===== config.mk =====
export PLATFORM = ihp-sg13g2
export DESIGN_NAME = ssm_group_accum
export DESIGN_NICKNAME = d
export VERILOG_FILES = /design/src/rtl/ssm_group_accum.sv
export SDC_FILE = /design/constraint.sdc
export NUM_CORES = 1
export LEC_CHECK = 0
export BUFFER_PORTS_ARGS = -buffer_cell sg13g2_buf_2
export CAP_MARGIN = 20
export CORE_ASPECT_RATIO = 0.7
export CORE_UTILIZATION = 45
export CTS_CLUSTER_SIZE = 6
export DETAILED_ROUTE_END_ITERATION = 12
export PLACE_DENSITY = 0.61
export RECOVER_POWER = 50
export SYNTH_ARGS = -nofsm -noshare
export SYNTH_HDL_FRONTEND = slang
export SYNTH_HIERARCHICAL = 1
export SYNTH_SLANG_ARGS = --single-unit

===== constraint.sdc =====
create_clock -name clk -period 4.2 [get_ports clk]
set_input_delay 0.63 -clock clk [delete_from_list [all_inputs] [get_ports clk]]
set_output_delay 0.63 -clock clk [all_outputs]
set_load 0.05 [all_outputs]

===== src/rtl/ssm_group_accum.sv =====
// Group accumulator: sums n_grp per-tile partials per lane, adds a queued xD vector, emits y_final.
// Latency: last tile at cycle t with xD queued -> y_valid_o at t+2; n-tile group takes n+2 cycles.
// Backpressure: y_ready_i low holds the result in OUT and stalls tiles; xd_ready_o drops when the xD FIFO is full.

module ssm_group_accum_fifo #(
    parameter int W     = 32,
    parameter int DEPTH = 4
) (
    input  logic         clk,
    input  logic         rstn,
    input  logic         clear,
    input  logic         push,
    input  logic         pop,
    input  logic [W-1:0] wdata,
    output logic [W-1:0] rdata,
    output logic         full,
    output logic         empty
);
    localparam int PW = $clog2(DEPTH);

    logic [W-1:0]  mem [DEPTH];
    logic [PW-1:0] wptr;
    logic [PW-1:0] rptr;
    logic [PW:0]   count;

    // pointer and occupancy tracking; push+pop together leaves occupancy unchanged
    always_ff @(posedge clk or negedge rstn) begin
        if (!rstn) begin
            wptr  <= '0;
            rptr  <= '0;
            count <= '0;
        end else if (clear) begin
            wptr  <= '0;
            rptr  <= '0;
            count <= '0;
        end else begin
            if (push) wptr <= wptr + 1'b1;
            if (pop)  rptr <= rptr + 1'b1;
            if (push && !pop)      count <= count + 1'b1;
            else if (!push && pop) count <= count - 1'b1;
        end
    end

    // storage array, written only on accepted pushes
    always_ff @(posedge clk) begin
        if (push) mem[wptr] <= wdata;
    end

    assign rdata = mem[rptr];
    assign full  = (count == (PW+1)'(DEPTH));
    assign empty = (count == '0);
endmodule

module ssm_group_accum #(
    parameter int DW        = 16,
    parameter int H_TILE    = 1,
    parameter int P_TILE    = 1,
    parameter int MAX_TILES = 16,
    parameter int ACC_GUARD = 4,
    parameter int XD_DEPTH  = 4,
    parameter int SAT       = 1,
    localparam int L        = H_TILE * P_TILE,
    localparam int CW       = $clog2(MAX_TILES + 1)
) (
    input  logic            clk,
    input  logic            rstn,
    input  logic            clear_i,
    input  logic [CW-1:0]   cfg_tiles_i,
    input  logic            tile_valid_i,
    output logic            tile_ready_o,
    input  logic [L*DW-1:0] tile_data_i,
    input  logic            xd_valid_i,
    output logic            xd_ready_o,
    input  logic [L*DW-1:0] xd_data_i,
    output logic            y_valid_o,
    input  logic            y_ready_i,
    output logic [L*DW-1:0] y_data_o,
    output logic            ovf_o,
    output logic [15:0]     group_cnt_o
);
    localparam int AW = DW + ACC_GUARD;
    localparam logic [DW-1:0] Y_MAX = {1'b0, {(DW-1){1'b1}}};
    localparam logic [DW-1:0] Y_MIN = {1'b1, {(DW-1){1'b0}}};

    if (MAX_TILES > (1 << ACC_GUARD)) begin : g_guard_chk
        $error("MAX_TILES exceeds the range covered by ACC_GUARD");
    end
    if (XD_DEPTH < 2 || (XD_DEPTH & (XD_DEPTH - 1)) != 0) begin : g_depth_chk
        $error("XD_DEPTH must be a power of two and at least 2");
    end

    typedef enum logic [1:0] {ACCUM, FINAL, OUT} state_t;

    state_t                 state;
    state_t                 state_nxt;
    logic [CW-1:0]          cnt;
    logic [CW-1:0]          n_grp;
    logic signed [AW-1:0]   acc [L];
    logic signed [AW:0]     sum [L];
    logic [L-1:0]           in_rng;
    logic [L*DW-1:0]        y_nxt;
    logic                   ovf_nxt;
    logic                   pop;
    logic                   push;
    logic                   fifo_full;
    logic                   fifo_empty;
    logic [L*DW-1:0]        xd_head;
    logic                   tile_fire;
    logic                   last_tile;
    logic [CW-1:0]          cfg_eff;
    logic [CW-1:0]          n_cur;

    // a zero tile count means a single-tile group; count is latched on the first tile only
    assign cfg_eff   = (cfg_tiles_i == '0) ? CW'(1) : cfg_tiles_i;
    assign n_cur     = (cnt == '0) ? cfg_eff : n_grp;
    assign tile_fire = tile_valid_i && tile_ready_o;
    assign last_tile = tile_fire && ((cnt + CW'(1)) == n_cur);

    assign xd_ready_o = !fifo_full;
    assign push       = xd_valid_i && !fifo_full && !clear_i;
    assign y_valid_o  = (state == OUT);

    ssm_group_accum_fifo #(.W(L*DW), .DEPTH(XD_DEPTH)) u_xd_fifo (
        .clk   (clk),
        .rstn  (rstn),
        .clear (clear_i),
        .push  (push),
        .pop   (pop),
        .wdata (xd_data_i),
        .rdata (xd_head),
        .full  (fifo_full),
        .empty (fifo_empty)
    );

    // state register
    always_ff @(posedge clk or negedge rstn) begin
        if (!rstn)        state <= ACCUM;
        else if (clear_i) state <= ACCUM;
        else              state <= state_nxt;
    end

    // next-state, tile acceptance and xD pop
    always_comb begin
        state_nxt    = state;
        tile_ready_o = 1'b0;
        pop          = 1'b0;
        case (state)
            ACCUM: begin
                tile_ready_o = 1'b1;
                if (last_tile) state_nxt = FINAL;
            end
            FINAL: begin
                if (!fifo_empty) begin
                    pop       = 1'b1;
                    state_nxt = OUT;
                end
            end
            OUT: begin
                if (y_ready_i) state_nxt = ACCUM;
            end
            default: state_nxt = ACCUM;
        endcase
        if (clear_i) pop = 1'b0;
    end

    // skip-add per lane with saturate-or-wrap and out-of-range detection
    always_comb begin
        y_nxt   = '0;
        ovf_nxt = 1'b0;
        in_rng  = '0;
        for (int k = 0; k < L; k++) begin
            sum[k]    = (AW+1)'(acc[k]) + (AW+1)'($signed(xd_head[DW*(k+1)-1 -: DW]));
            in_rng[k] = (&sum[k][AW:DW-1]) | ~(|sum[k][AW:DW-1]);
            y_nxt[DW*(k+1)-1 -: DW] = sum[k][DW-1:0];
            if (!in_rng[k]) begin
                ovf_nxt = 1'b1;
                if (SAT != 0) y_nxt[DW*(k+1)-1 -: DW] = sum[k][AW] ? Y_MIN : Y_MAX;
            end
        end
    end

    // tile accumulation, result capture and sticky overflow
    always_ff @(posedge clk or negedge rstn) begin
        if (!rstn) begin
            cnt      <= '0;
            n_grp    <= CW'(1);
            y_data_o <= '0;
            ovf_o    <= 1'b0;
            for (int k = 0; k < L; k++) acc[k] <= '0;
        end else if (clear_i) begin
            cnt   <= '0;
            ovf_o <= 1'b0;
            for (int k = 0; k < L; k++) acc[k] <= '0;
        end else begin
            if (tile_fire) begin
                for (int k = 0; k < L; k++) begin
                    if (cnt == '0) acc[k] <= AW'($signed(tile_data_i[DW*(k+1)-1 -: DW]));
                    else           acc[k] <= acc[k] + AW'($signed(tile_data_i[DW*(k+1)-1 -: DW]));
                end
                if (cnt == '0) n_grp <= cfg_eff;
                cnt <= last_tile ? '0 : cnt + 1'b1;
            end
            if (pop) begin
                y_data_o <= y_nxt;
                if (ovf_nxt) ovf_o <= 1'b1;
            end
        end
    end

    // delivered-group counter; survives flush, wraps naturally
    always_ff @(posedge clk or negedge rstn) begin
        if (!rstn)                                       group_cnt_o <= '0;
        else if (!clear_i && state == OUT && y_ready_i)  group_cnt_o <= group_cnt_o + 1'b1;
    end
endmodule


==> impl_results.md, run 1 <==
* Starting density of the core at 45.8%
* Initial DRT Pass Iterations at 4
* Crit path capture type: register
* Max Clock Freq at 291 MHz
* Library cells used by synthesis at 43
* WL Metal2 at 15400 um
* Number of global-route vias before repair at 7519
* Core area at 34700 um2
* Crit path cell chain: buf_1 > mux4_1 > xor2_1 > nand4_1 > nor4_1 > nand3b_1 > and3_1 > nand2_1 > xnor2_1 > mux2_1 > nand4_1 > a21oi_2 > buf_1 > a21o_1
* Post-place instance area at 16700 um2
* Clk_skew at 0.00921 ns
* CTS resizes at 0
* Net count, final at 1166
* # setup viols final at 0
* CTS sink cnt at 136
* DR top layer: Metal5
* Worst path top cell family by delay: simple AND/OR/NAND/NOR gates
* Status: finished, violations left
* Crit-path max FO at 8
* P_leak at 1140 nW
* Least-Margin Pin Slew at 0.891 ns
* Root buf cell: buf_8
* Antenna diodes at 0
* P per Cell Area at 256 nW/um2
* CTS tree: done
* Row count at 41
* Cts hold-fix bufs at 0
* HPWL after detailed placement at 24600 um
* Routed vias at 7188
* Final Cell Area at 18100 um2
* CP max-delay cell: dfrbpq_1
* Synth Cell Area at 15900 um2
* Die Ht at 192 um
* Worst Path Required at 4.45 ns
* Die Span X at 260 um
* First-iteration detailed-routing DRC count at 396
* Syn Area/Cell at 16.9 um2
* Slew Viols, Final at 0
* I/O pin total at 79
* #FFs+latches synth at 136
* Final hold vios at 0
* Hold WS at 0.272 ns
* Cells after synthesis at 944
* Failing checks: fanout limit
* Critical setup path kind: register to register
* WL Metal3 at 15900 um
* CTS Buf Count at 49
* Antenna violations before repair at 0
* Largest net degree at the start of global routing at 17
* Top FF cell, synth: dfrbpq_1
* Die area at 50000 um2
* Layout cell share with drive strength beyond 1 at 9.74%
* Synth area leaders: dfrbpq_1 (42%), mux2_1 (8.9%), a21oi_1 (4.2%), mux4_1 (3.8%), xnor2_1 (3.6%)
* Maximum vdd drop at 0.00459 V
* GRT Total Usage at 8.52%
* Max_slew headroom at 64.5%
* Tapcells at 0
* Clock slew at reported path FFs at 0.03 ns
* Max-fanout violation count at 1
* WL Metal4 at 907 um
* Synth top area share at 41.9%
* Yosys top cell by area: dfrbpq_1
* Post-CTS Setup Inserts at 0
* Port Buffers at 78
* Antenna-violating nets left at 0
* Setup_tns at 0 ns
* Critical Path AT at 3.68 ns
* CTS H-tree lvls at 5
* Yosys warns at 4
* DR DRC count at 0
* Sequential fraction of the synthesis area at 41.9%
* WL/cell at 28.6 um
* Startpoint types: register
* Max Cap Viol at 0
* Deepest clock path buffer count at 3
* Area delta synth->final at 13.9%
* Worst-Skew Late Latency at 0.37 ns
* Worst path bufs/invs at 2
* HP Class: register to register
* Min Tclk post-route at 3.43 ns
* First-pass GRT wire length at 49700 um
* RSZ-0062 raised after global routing: no
* Slowest stage delay, CP at 0.40 ns
* Crit share post-route at 81.7%
* Remaining Overflow, GRT at 0
* WL final at 32200 um
* GPL Wtd Cong at 0.495
* DR vias/cell at 6.37
## metal layers
layer	global-route usage, %	up-vias
Metal1	-	3747
Metal2	19.4	3301
Metal3	15.1	138
Metal4	0.0712	2
Metal5	0	-
## synthesized netlist by cell type, types with 22 or more instances
cell type,number
dfrbpq_1,136
mux2_1,78
nor2_1,77
a21oi_1,74
nand2_1,55
buf_1,54
o21ai_1,52
xnor2_1,39
a21o_1,34
inv_1,34
nor3_1,33
a22oi_1,31
a221oi_1,28
nand3_1,28
xor2_1,24
nor2b_1,22
## power breakdown
group / internal [mW] / switching, mW / total (mW)
logic: 0.367 / 0.495 / 0.862
registers: 2.03 / 0.110 / 2.14
clock network: 1.13 / 0.499 / 1.63
## worst reg2reg max path: cells and delay by family, from the launching register on
family / cells / stage delay (ns)
and+or+nand+nor: 6 / 1.11
buffers and inverters: 2 / 0.61
muxes: 2 / 0.52
DFF: 1 / 0.40
AOI/OAI and AO/OA: 2 / 0.35
xor gates and xnor gates: 2 / 0.32
## cells by family (layout without fill, tap and decap cells)
logic type | Yosys count | count (layout) | synth area share, %
xor gates and xnor gates | 63 | 63 | 5.75
muxes | 102 | 102 | 13.7
other | 1 | 64 | 0.0456
DFF | 136 | 136 | 41.9
buffers and inverters | 124 | 246 | 7.37
and+or+nand+nor | 297 | 297 | 16.5
AOI/OAI and AO/OA | 221 | 221 | 14.7
## metrics by stage
step	std cells	utilization (%)	power [mW]	setup slack (ns)
after floorplan	1007	-	2.81	1.62
after global placement	1072	47.9	3.01	0.900
after detailed placement	1072	47.9	3.01	0.824
after CTS	1129	52.4	4.66	0.805
after global routing	1129	52.2	4.82	0.505
final	1129	52.2	4.64	0.769
## sequential cells by signal, indices dropped and copies added (netlist names)
| register | flops |
|---|---|
| acc | 20 |
| cnt | 5 |
| group_cnt_o | 16 |
| n_grp | 5 |
| ovf_o | 1 |
| state | 2 |
| u_xd_fifo/count | 3 |
| u_xd_fifo/mem | 64 |
| u_xd_fifo/rptr | 2 |
| u_xd_fifo/wptr | 2 |
| y_data_o | 16 |
## cells in the final DEF, fill, tap and decap left out, drive strengths merged, types with 16 or more instances in the layout
master / netlist / routed
buf: 87 / 201
dfrbpq: 136 / 136
mux2: 86 / 86
nor2: 78 / 78
a21oi: 76 / 76
tiehi: 1 / 64
nand2: 56 / 56
o21ai: 52 / 52
inv: 37 / 45
xnor2: 39 / 39
nor3: 34 / 34
a21o: 34 / 34
a22oi: 31 / 31
a221oi: 28 / 28
nand3: 28 / 28
xor2: 24 / 24
nor2b: 22 / 22
or2: 17 / 17
mux4: 16 / 16
## final timing paths
path / from / end / slack (ns) / depth (start not counted)
max in group asynchronous: rstn / y_data_o[11] / 2.68 / 5
hold / removal: group_cnt_o[15] / group_cnt_o[15] / 0.27 / 1
hold reg to reg: group_cnt_o[15] / group_cnt_o[15] / 0.27 / 1
min in group asynchronous: rstn / group_cnt_o[6] / 0.49 / 1
setup / recovery: u_xd_fifo/rptr[0] / y_data_o[7] / 0.77 / 14
setup reg to reg: u_xd_fifo/rptr[0] / y_data_o[7] / 0.77 / 14
## final cells by class
cell class              count  area [um2]
tie cells                  64         464
clock buffers              49        1500
fillers                  1964       16600
inverters                  37         210
repair buffers            152        1180
clock inverters             8        43.5
multi-input cells         683        8050
flip-flops and latches    136        6660
(Power assumes the default switching activity.)
==> run 2, diff against run 1 <==
--- a/config.mk
+++ b/config.mk
@@ -5,6 +5,7 @@
 export SDC_FILE = /design/constraint.sdc
 export NUM_CORES = 1
 export LEC_CHECK = 0
+export ABC_AREA = 1
 export BUFFER_PORTS_ARGS = -buffer_cell sg13g2_buf_2
 export CAP_MARGIN = 20
 export CORE_ASPECT_RATIO = 0.7
==> constraint.sdc (replaced) <==
create_clock -name clk -period 3.5 [get_ports clk]
set_input_delay 0.525 -clock clk [delete_from_list [all_inputs] [get_ports clk]]
set_output_delay 0.525 -clock clk [all_outputs]
set_load 0.05 [all_outputs]
==> run 2 against run 1 <==
Compared with the run above:
- via count fell by 3.6%
- the flow still finishes with violations (fanout limit)
- clock skew rose by 0.0057 ns
- largest power group unchanged
- sequential cell count did not move
- hold slack improved by 0.0054 ns
- highest routed layer is now Metal4
- critical path depth rose by 15
- wire length fell by 8.9%
- non-clock buffer count fell by 11
- synthesized area fell by 8.0%
- first-iteration DRC count fell by 38%
- design area fell by 5.2%
==> impl_results.md, run 2 <==
* CTS tree: done
* Sequential fraction of the synthesis area at 45.5% (+3.6 points)
* Reg power frac at 43.4% (-2.8 points)
* Failing checks: fanout limit
* Number of global-route vias before repair at 7359 (-2.1%)
* I/O pin total at 79 (unchanged)
* Max-fanout violation count at 1 (unchanged)
* P per Cell Area at 394 nW/um2 (+54%)
* Net count, final at 1289 (+11%)
* WL final at 29400 um (-8.9%)
* CTS H-tree lvls at 5 (unchanged)
* Sequential Area at 6660 um2 (unchanged)
* First-pass GRT wire length at 46400 um (-6.8%)
* Commonest non-fill, non-tap cell in the layout: nand2_1
* Row count at 39 (-4.9%)
* HPWL after detailed placement at 23400 um (-4.8%)
* Synth top area share at 45.5% (+3.6 points)
* Area of the multi-input gates at 6810 um2 (-15%)
* Pre-CTS WS at 0.470 ns (-0.354 ns)
* WL Metal2 at 13700 um (-11%)
* Startpoint types: register
* Max Clock Freq at 328 MHz (+13%)
* Commonest non-fill, non-tap cells in the layout: nand2_1 (223), dfrbpq_1 (136), inv_1 (106), o21ai_1 (100), buf_1 (93)
* Remaining Overflow, GRT at 0 (unchanged)
* DR vias/cell at 5.54 (-13%)
* Setup_tns at 0 ns (unchanged)
* Max FFs per register at 64 (unchanged)
* Library cells used by synthesis at 30 (-30%)
* GRT Total Usage at 8.56% (+0.047 points)
* Total Power at 6.77 mW (+46%)
* Clock slew at reported path FFs at 0.02 ns (about the same)
* Worst-Skew Late Latency at 0.38 ns (about the same)
* Tapcells at 0 (unchanged)
* Synth Cell Area at 14600 um2 (-8.0%)
* Largest Register: u_xd_fifo/mem
* Fillers at 1836 (-6.5%)
* #FFs+latches synth at 136 (unchanged)
* Post-place instance area at 15700 um2 (-5.7%)
* Yosys top cell by area: dfrbpq_1
* Crit-path max FO at 8 (unchanged)
* Cells after synthesis at 1036 (+9.7%)
* Antenna violations before repair at 0 (unchanged)
* WL/cell at 23.5 um (-18%)
* HP Class: register to register
* Internal power at 4.71 mW (+33%)
* Largest net degree at the start of global routing at 17 (unchanged)
* Synth cell count leaders: nand2_1 (221), dfrbpq_1 (136), o21ai_1 (100)
* Area delta synth->final at 17.3%
* Finished Layout Cells at 1252 (+11%)
* Starting density of the core at 46.2% (+0.37 points)
* Post-CTS Setup Inserts at 0 (unchanged)
* Max Cap Viol at 0 (unchanged)
* Worst Setup Slack, final at 0.455 ns (-0.314 ns)
* Min Tclk post-route at 3.05 ns (-0.386 ns)
* Most frequent CP cell: nand2_2
* Inst Count DP at 1195 (+11%)
* Worst path top cell family by delay: simple AND/OR/NAND/NOR gates
* Max_slew headroom at 81.0% (+17 points)
* Crit share post-route at 87.0% (+5.3 points)
* Logic pwr share at 28.0% (+9.4 points)
* Final hold vios at 0 (unchanged)
* Antenna diodes at 0 (unchanged)
* Hold WS at 0.278 ns (+0.00545 ns)
* WL Metal3 at 15600 um (-2.1%)
* Critical Path AT at 3.29 ns (-0.39 ns)
* Slew Viols, Final at 0 (unchanged)
* CP max-delay cell: dfrbpq_1
* Routed vias at 6931 (-3.6%)
* Die Span X at 251 um (-3.5%)
* Yosys warns at 4 (unchanged)
* First-iteration detailed-routing DRC count at 245 (-38%)
* Synth area leaders: dfrbpq_1 (46%), nand2_1 (11%), o21ai_1 (6.2%), a21oi_1 (5.1%), nor2_1 (4.2%)
* Die area at 46600 um2 (-6.8%)
* Root buf cell: buf_8
* Clk_skew at 0.0149 ns (+0.00568 ns)
* Sw frac at 30.3% (+6.5 points)
* Post-layout util at 54.2% (+2.0 points)
* Core area at 31700 um2 (-8.7%)
* RSZ-0062 raised after global routing: no
* Worst path bufs/invs at 3 (+1)
* Layout cell share with drive strength beyond 1 at 12.1% (+2.3 points)
* WL Metal4 at 96 um (-89%)
* CTS resizes at 0 (unchanged)
* Sw power at 2.05 mW (+86%)
* Syn Area/Cell at 14.1 um2 (-16%)
* Cts hold-fix bufs at 0 (unchanged)
* Critical setup path kind: register to register
* CTS Buf Count at 49 (unchanged)
* Deepest clock path buffer count at 3 (unchanged)
* Status: finished, violations left
* Port Buffers at 78 (unchanged)
* Least-Margin Pin Slew at 0.475 ns (-0.416 ns)
* Antenna-violating nets left at 0 (unchanged)
* Worst Path Required at 3.75 ns (-0.70 ns)
* Slowest stage delay, CP at 0.26 ns (-0.14 ns)
* Initial DRT Pass Iterations at 6 (+2)
* Final Cell Area at 17200 um2 (-5.2%)
* GPL Wtd Cong at 0.471 (-4.9%)
* Largest registers: u_xd_fifo/mem x64, acc x20
* Top FF cell, synth: dfrbpq_1
* Clock network power share at 28.6% (-6.6 points)
* Crit path capture type: register
* P_leak at 998 nW (-13%)
* # setup viols final at 0 (unchanged)
* CTS sink cnt at 136 (unchanged)
* DR DRC count at 0 (unchanged)
* Maximum vdd drop at 0.00931 V (+100%)
* Die Ht at 186 um (-3.3%)
* Most numerous cell in the Yosys netlist: nand2_1
==> run 2: cell type report <==
cell class	count	share of cell area [%]
inverter	103	3.38
tie	64	2.70
clock buffer	49	8.76
sequential	136	38.8
clock inverter	8	0.254
timing repair buffer	141	6.47
multi-input combinational	751	39.6
==> run 2: worst register-to-register path, delay by kind of cell, from the launching register on <==
kind                   cells  stage delay [ns]
and+or+nand+nor           22             1.64
DFF                        1             0.26
AOI/OAI and AO/OA          4             0.50
buffers and inverters      3             0.54
==> run 2: cell families after synthesis <==
kind of cell              after synthesis  share of synthesized area [%]
xor gates and xnor gates               54                           5.36
DFF                                   136                           45.5
buffers and inverters                 148                           7.85
AOI/OAI and AO/OA                     227                           15.3
and+or+nand+nor                       470                           26.0
other                                   1                         0.0496
==> run 2: path summary, 6_finish.rpt <==
path	slack (ns)	cells after the start	startpoint	to
max	0.45	29	u_xd_fifo/rptr[0]	y_data_o[10]
min	0.28	1	group_cnt_o[15]	group_cnt_o[15]
max reg2reg	0.45	29	u_xd_fifo/rptr[0]	y_data_o[10]
min reg2reg	0.28	1	group_cnt_o[15]	group_cnt_o[15]
max in group asynchronous	2.17	5	rstn	cnt[2]
min in group asynchronous	0.42	1	rstn	group_cnt_o[14]
==> run 2: metal layers <==
metal / global-route usage (%) / up-vias / part of all wire, %
Metal3: 16.6 / 37 / 53
Metal4: 0 / 0 / 0.33
Metal1: - / 3820 / -
Metal5: 0 / - / 0
Metal2: 17.7 / 3074 / 47
==> run 2: power groups by stage <==
stage               combinational [mW]  sequential, mW  clock, mW
CTS                               1.92            2.95       1.95
floorplan                         1.35            3.03          0
global placement                  1.89            2.96          0
detailed placement                1.92            2.96          0
finish                            1.89            2.94       1.94
global route                      2.12            2.99       2.03
==> run 3, diff against run 2 <==
==> constraint.sdc (replaced) <==
create_clock -name clk -period 3.65 [get_ports clk]
set_input_delay 0.5475 -clock clk [delete_from_list [all_inputs] [get_ports clk]]
set_output_delay 0.5475 -clock clk [all_outputs]
set_load 0.05 [all_outputs]
==> run 3 against run 2 <==
Compared with the run above:
- the run still ends with fanout limit unresolved
- global-route usage down 0.23 points
- die area did not move
- critical path depth unchanged
- sequential cell count unchanged
- wire length is 2.9% lower
- count of clock-buffer cells in the layout is the same
- power fell by 4.4%
- sequential power down 4%
- first-iteration DRC count fell by 23%
- sequential share of layout area about the same
- core utilization about the same
- critical path type unchanged
- critical endpoint is now y_data_o[2]
- largest cell class unchanged
==> impl_results.md, run 3 (same netlist as run 2, synthesis figures left out) <==
* HPWL after detailed placement at 22600 um (-3.4%)
* Starting density of the core at 46.2% (unchanged)
* Status: finished, violations left
* Setup_tns at 0 ns (unchanged)
* Worst Setup Slack, final at 0.682 ns (+0.228 ns)
* CTS H-tree lvls at 5 (unchanged)
* Critical setup path kind: register to register
* Layout cell share with drive strength beyond 1 at 12.1% (about the same)
* DR vias/cell at 5.53 (about the same)
* Deepest clock path buffer count at 3 (unchanged)
* Cts hold-fix bufs at 0 (unchanged)
* WL Metal4 at 184 um (+92%)
* Post-layout util at 54.2% (about the same)
* Root buf cell: buf_8
* Largest net degree at the start of global routing at 17 (unchanged)
* Hold path startpoint: group_cnt_o[15]
* Fillers at 1846 (+0.54%)
* HP Class: register to register
* Pre-CTS WS at 0.702 ns (+0.233 ns)
* Net count, final at 1290 (+0.078%)
* Worst Path Required at 3.89 ns (+0.14 ns)
* Setup slack, reg-to-reg at 0.68 ns (+0.23 ns)
* Critical Path AT at 3.21 ns (-0.08 ns)
* Most frequent CP cell: nand2_2
* Worst flop-to-flop path endpoint: y_data_o[2]
* Hold Path Sink: group_cnt_o[15]
* Hold depth at 1 (unchanged)
* Crit-path max FO at 8 (unchanged)
* Commonest non-fill, non-tap cell in the layout: nand2_1
* Antenna diodes at 0 (unchanged)
* CTS sink cnt at 136 (unchanged)
* Port Buffers at 78 (unchanged)
* RSZ-0062 raised after global routing: no
* Crit path capture type: register
* Antenna violations before repair at 0 (unchanged)
* Clk_skew at 0.0139 ns (-0.000969 ns)
* Row count at 39 (unchanged)
* Commonest non-fill, non-tap cells in the layout: nand2_1 (223), dfrbpq_1 (136), inv_1 (107), o21ai_1 (100), buf_1 (92)
* DR DRC count at 0 (unchanged)
* I/O pin total at 79 (unchanged)
* Critical R2R Launch: u_xd_fifo/rptr[0]
* Final hold vios at 0 (unchanged)
* Tapcells at 0 (unchanged)
* Max Cap Viol at 0 (unchanged)
* Clock slew at reported path FFs at 0.02 ns (about the same)
* Max-fanout violation count at 1 (unchanged)
* Maximum vdd drop at 0.00595 V (-36%)
* CP max-delay cell: dfrbpq_1
* First-pass GRT wire length at 45000 um (-2.8%)
* Routed vias at 6934 (+0.043%)
* Initial DRT Pass Iterations at 4 (-2)
* Die Ht at 186 um (unchanged)
* WL/cell at 22.8 um (-3.0%)
* Antenna-violating nets left at 0 (unchanged)
* GRT Total Usage at 8.33% (-0.23 points)
* First-iteration detailed-routing DRC count at 188 (-23%)
* Finished Layout Cells at 1253 (+0.080%)
* CTS resizes at 0 (unchanged)
* Min Tclk post-route at 2.97 ns (-0.0776 ns)
* Least-Margin Pin Slew at 0.449 ns (-0.0263 ns)
* Inst Count DP at 1196 (+0.084%)
* P per Cell Area at 377 nW/um2 (-4.4%)
* Slowest stage delay, CP at 0.24 ns (-0.02 ns)
* P_leak at 997 nW (about the same)
* # setup viols final at 0 (unchanged)
* Post-CTS Setup Inserts at 0 (unchanged)
* Die area at 46600 um2 (unchanged)
* Worst-Skew Late Latency at 0.38 ns (about the same)
* Die Span X at 251 um (unchanged)
* Remaining Overflow, GRT at 0 (unchanged)
* Largest Register: u_xd_fifo/mem
* WL final at 28500 um (-2.9%)
* CTS tree: done
* Max_slew headroom at 82.1% (+1.0 points)
* GPL Wtd Cong at 0.472 (+0.34%)
* Largest registers: u_xd_fifo/mem x64, acc x20
* Crit share post-route at 81.3% (-5.7 points)
* Post-place instance area at 15700 um2 (about the same)
* Slew Viols, Final at 0 (unchanged)
* Core area at 31700 um2 (unchanged)
* WL Metal3 at 15200 um (-2.4%)
* Max Clock Freq at 337 MHz (+2.6%)
* Startpoint types: register
* Area delta synth->final at 17.4% (about the same)
* WL Metal2 at 13100 um (-4.1%)
* Max FFs per register at 64 (unchanged)
* Final Cell Area at 17200 um2 (about the same)
* R2R cell count at 29 (unchanged)
* Number of global-route vias before repair at 7383 (+0.33%)
* Failing checks: fanout limit
* CTS Buf Count at 49 (unchanged)
==> run 3: changes by cell type in the layout (fill, tap and decap cells not counted), sizes merged <==
cell  previous run  this run
buf            190       191
==> run 3: metrics by stage <==
step | hold WS, ns | total power [mW]
6_report | 0.273 | 6.47
5_1_grt | 0.291 | 6.84
4_1_cts | 0.278 | 6.52
3_5_place_dp | 0.272 | 4.65
3_3_place_gp | 0.273 | 4.64
2_1_floorplan | 0.267 | 4.20
==> run 3: area by class of cell <==
| cell class | instances | area [um2] | area share [%] |
|---|---|---|---|
| Clock buffer | 49 | 1500 | 8.76 |
| Clock inverter | 8 | 43.5 | 0.253 |
| Sequential cell | 136 | 6660 | 38.8 |
| Inverter | 103 | 579 | 3.37 |
| Tie cell | 64 | 464 | 2.70 |
| Multi-Input combinational cell | 751 | 6800 | 39.6 |
| Timing Repair Buffer | 142 | 1120 | 6.53 |
==> run 3: critical path: cells and delay by family (launching register included) <==
family	cells	cell delay [ns]
and+or+nand+nor	23	1.68
buffers and inverters	2	0.41
DFF	1	0.24
AOI/OAI and AO/OA	4	0.51
==> run 3: worst max-delay path by stage <==
stage | startpoint | end | depth (start not counted)
after floorplan | u_xd_fifo/rptr[0] | y_data_o[0] | 29
after global placement | u_xd_fifo/rptr[0] | y_data_o[5] | 29
after detailed placement | u_xd_fifo/rptr[0] | y_data_o[2] | 29
after CTS | u_xd_fifo/rptr[0] | y_data_o[5] | 29
after global routing | u_xd_fifo/rptr[0] | y_data_o[5] | 26
final | u_xd_fifo/rptr[0] | y_data_o[2] | 29
==> run 3: metal layers <==
layer | vias up | GRT usage, % | share of wire (%)
Metal4 | 2 | 0 | 0.64
Metal1 | 3825 | - | -
Metal5 | - | 0 | 0.0070
Metal2 | 3073 | 17.1 | 46
Metal3 | 34 | 16.2 | 53
==> run 3: where the power goes <==
group | internal [mW] | total, mW | switching [mW]
logic | 0.619 | 1.80 | 1.18
clock network | 1.30 | 1.86 | 0.557
registers | 2.60 | 2.81 | 0.211
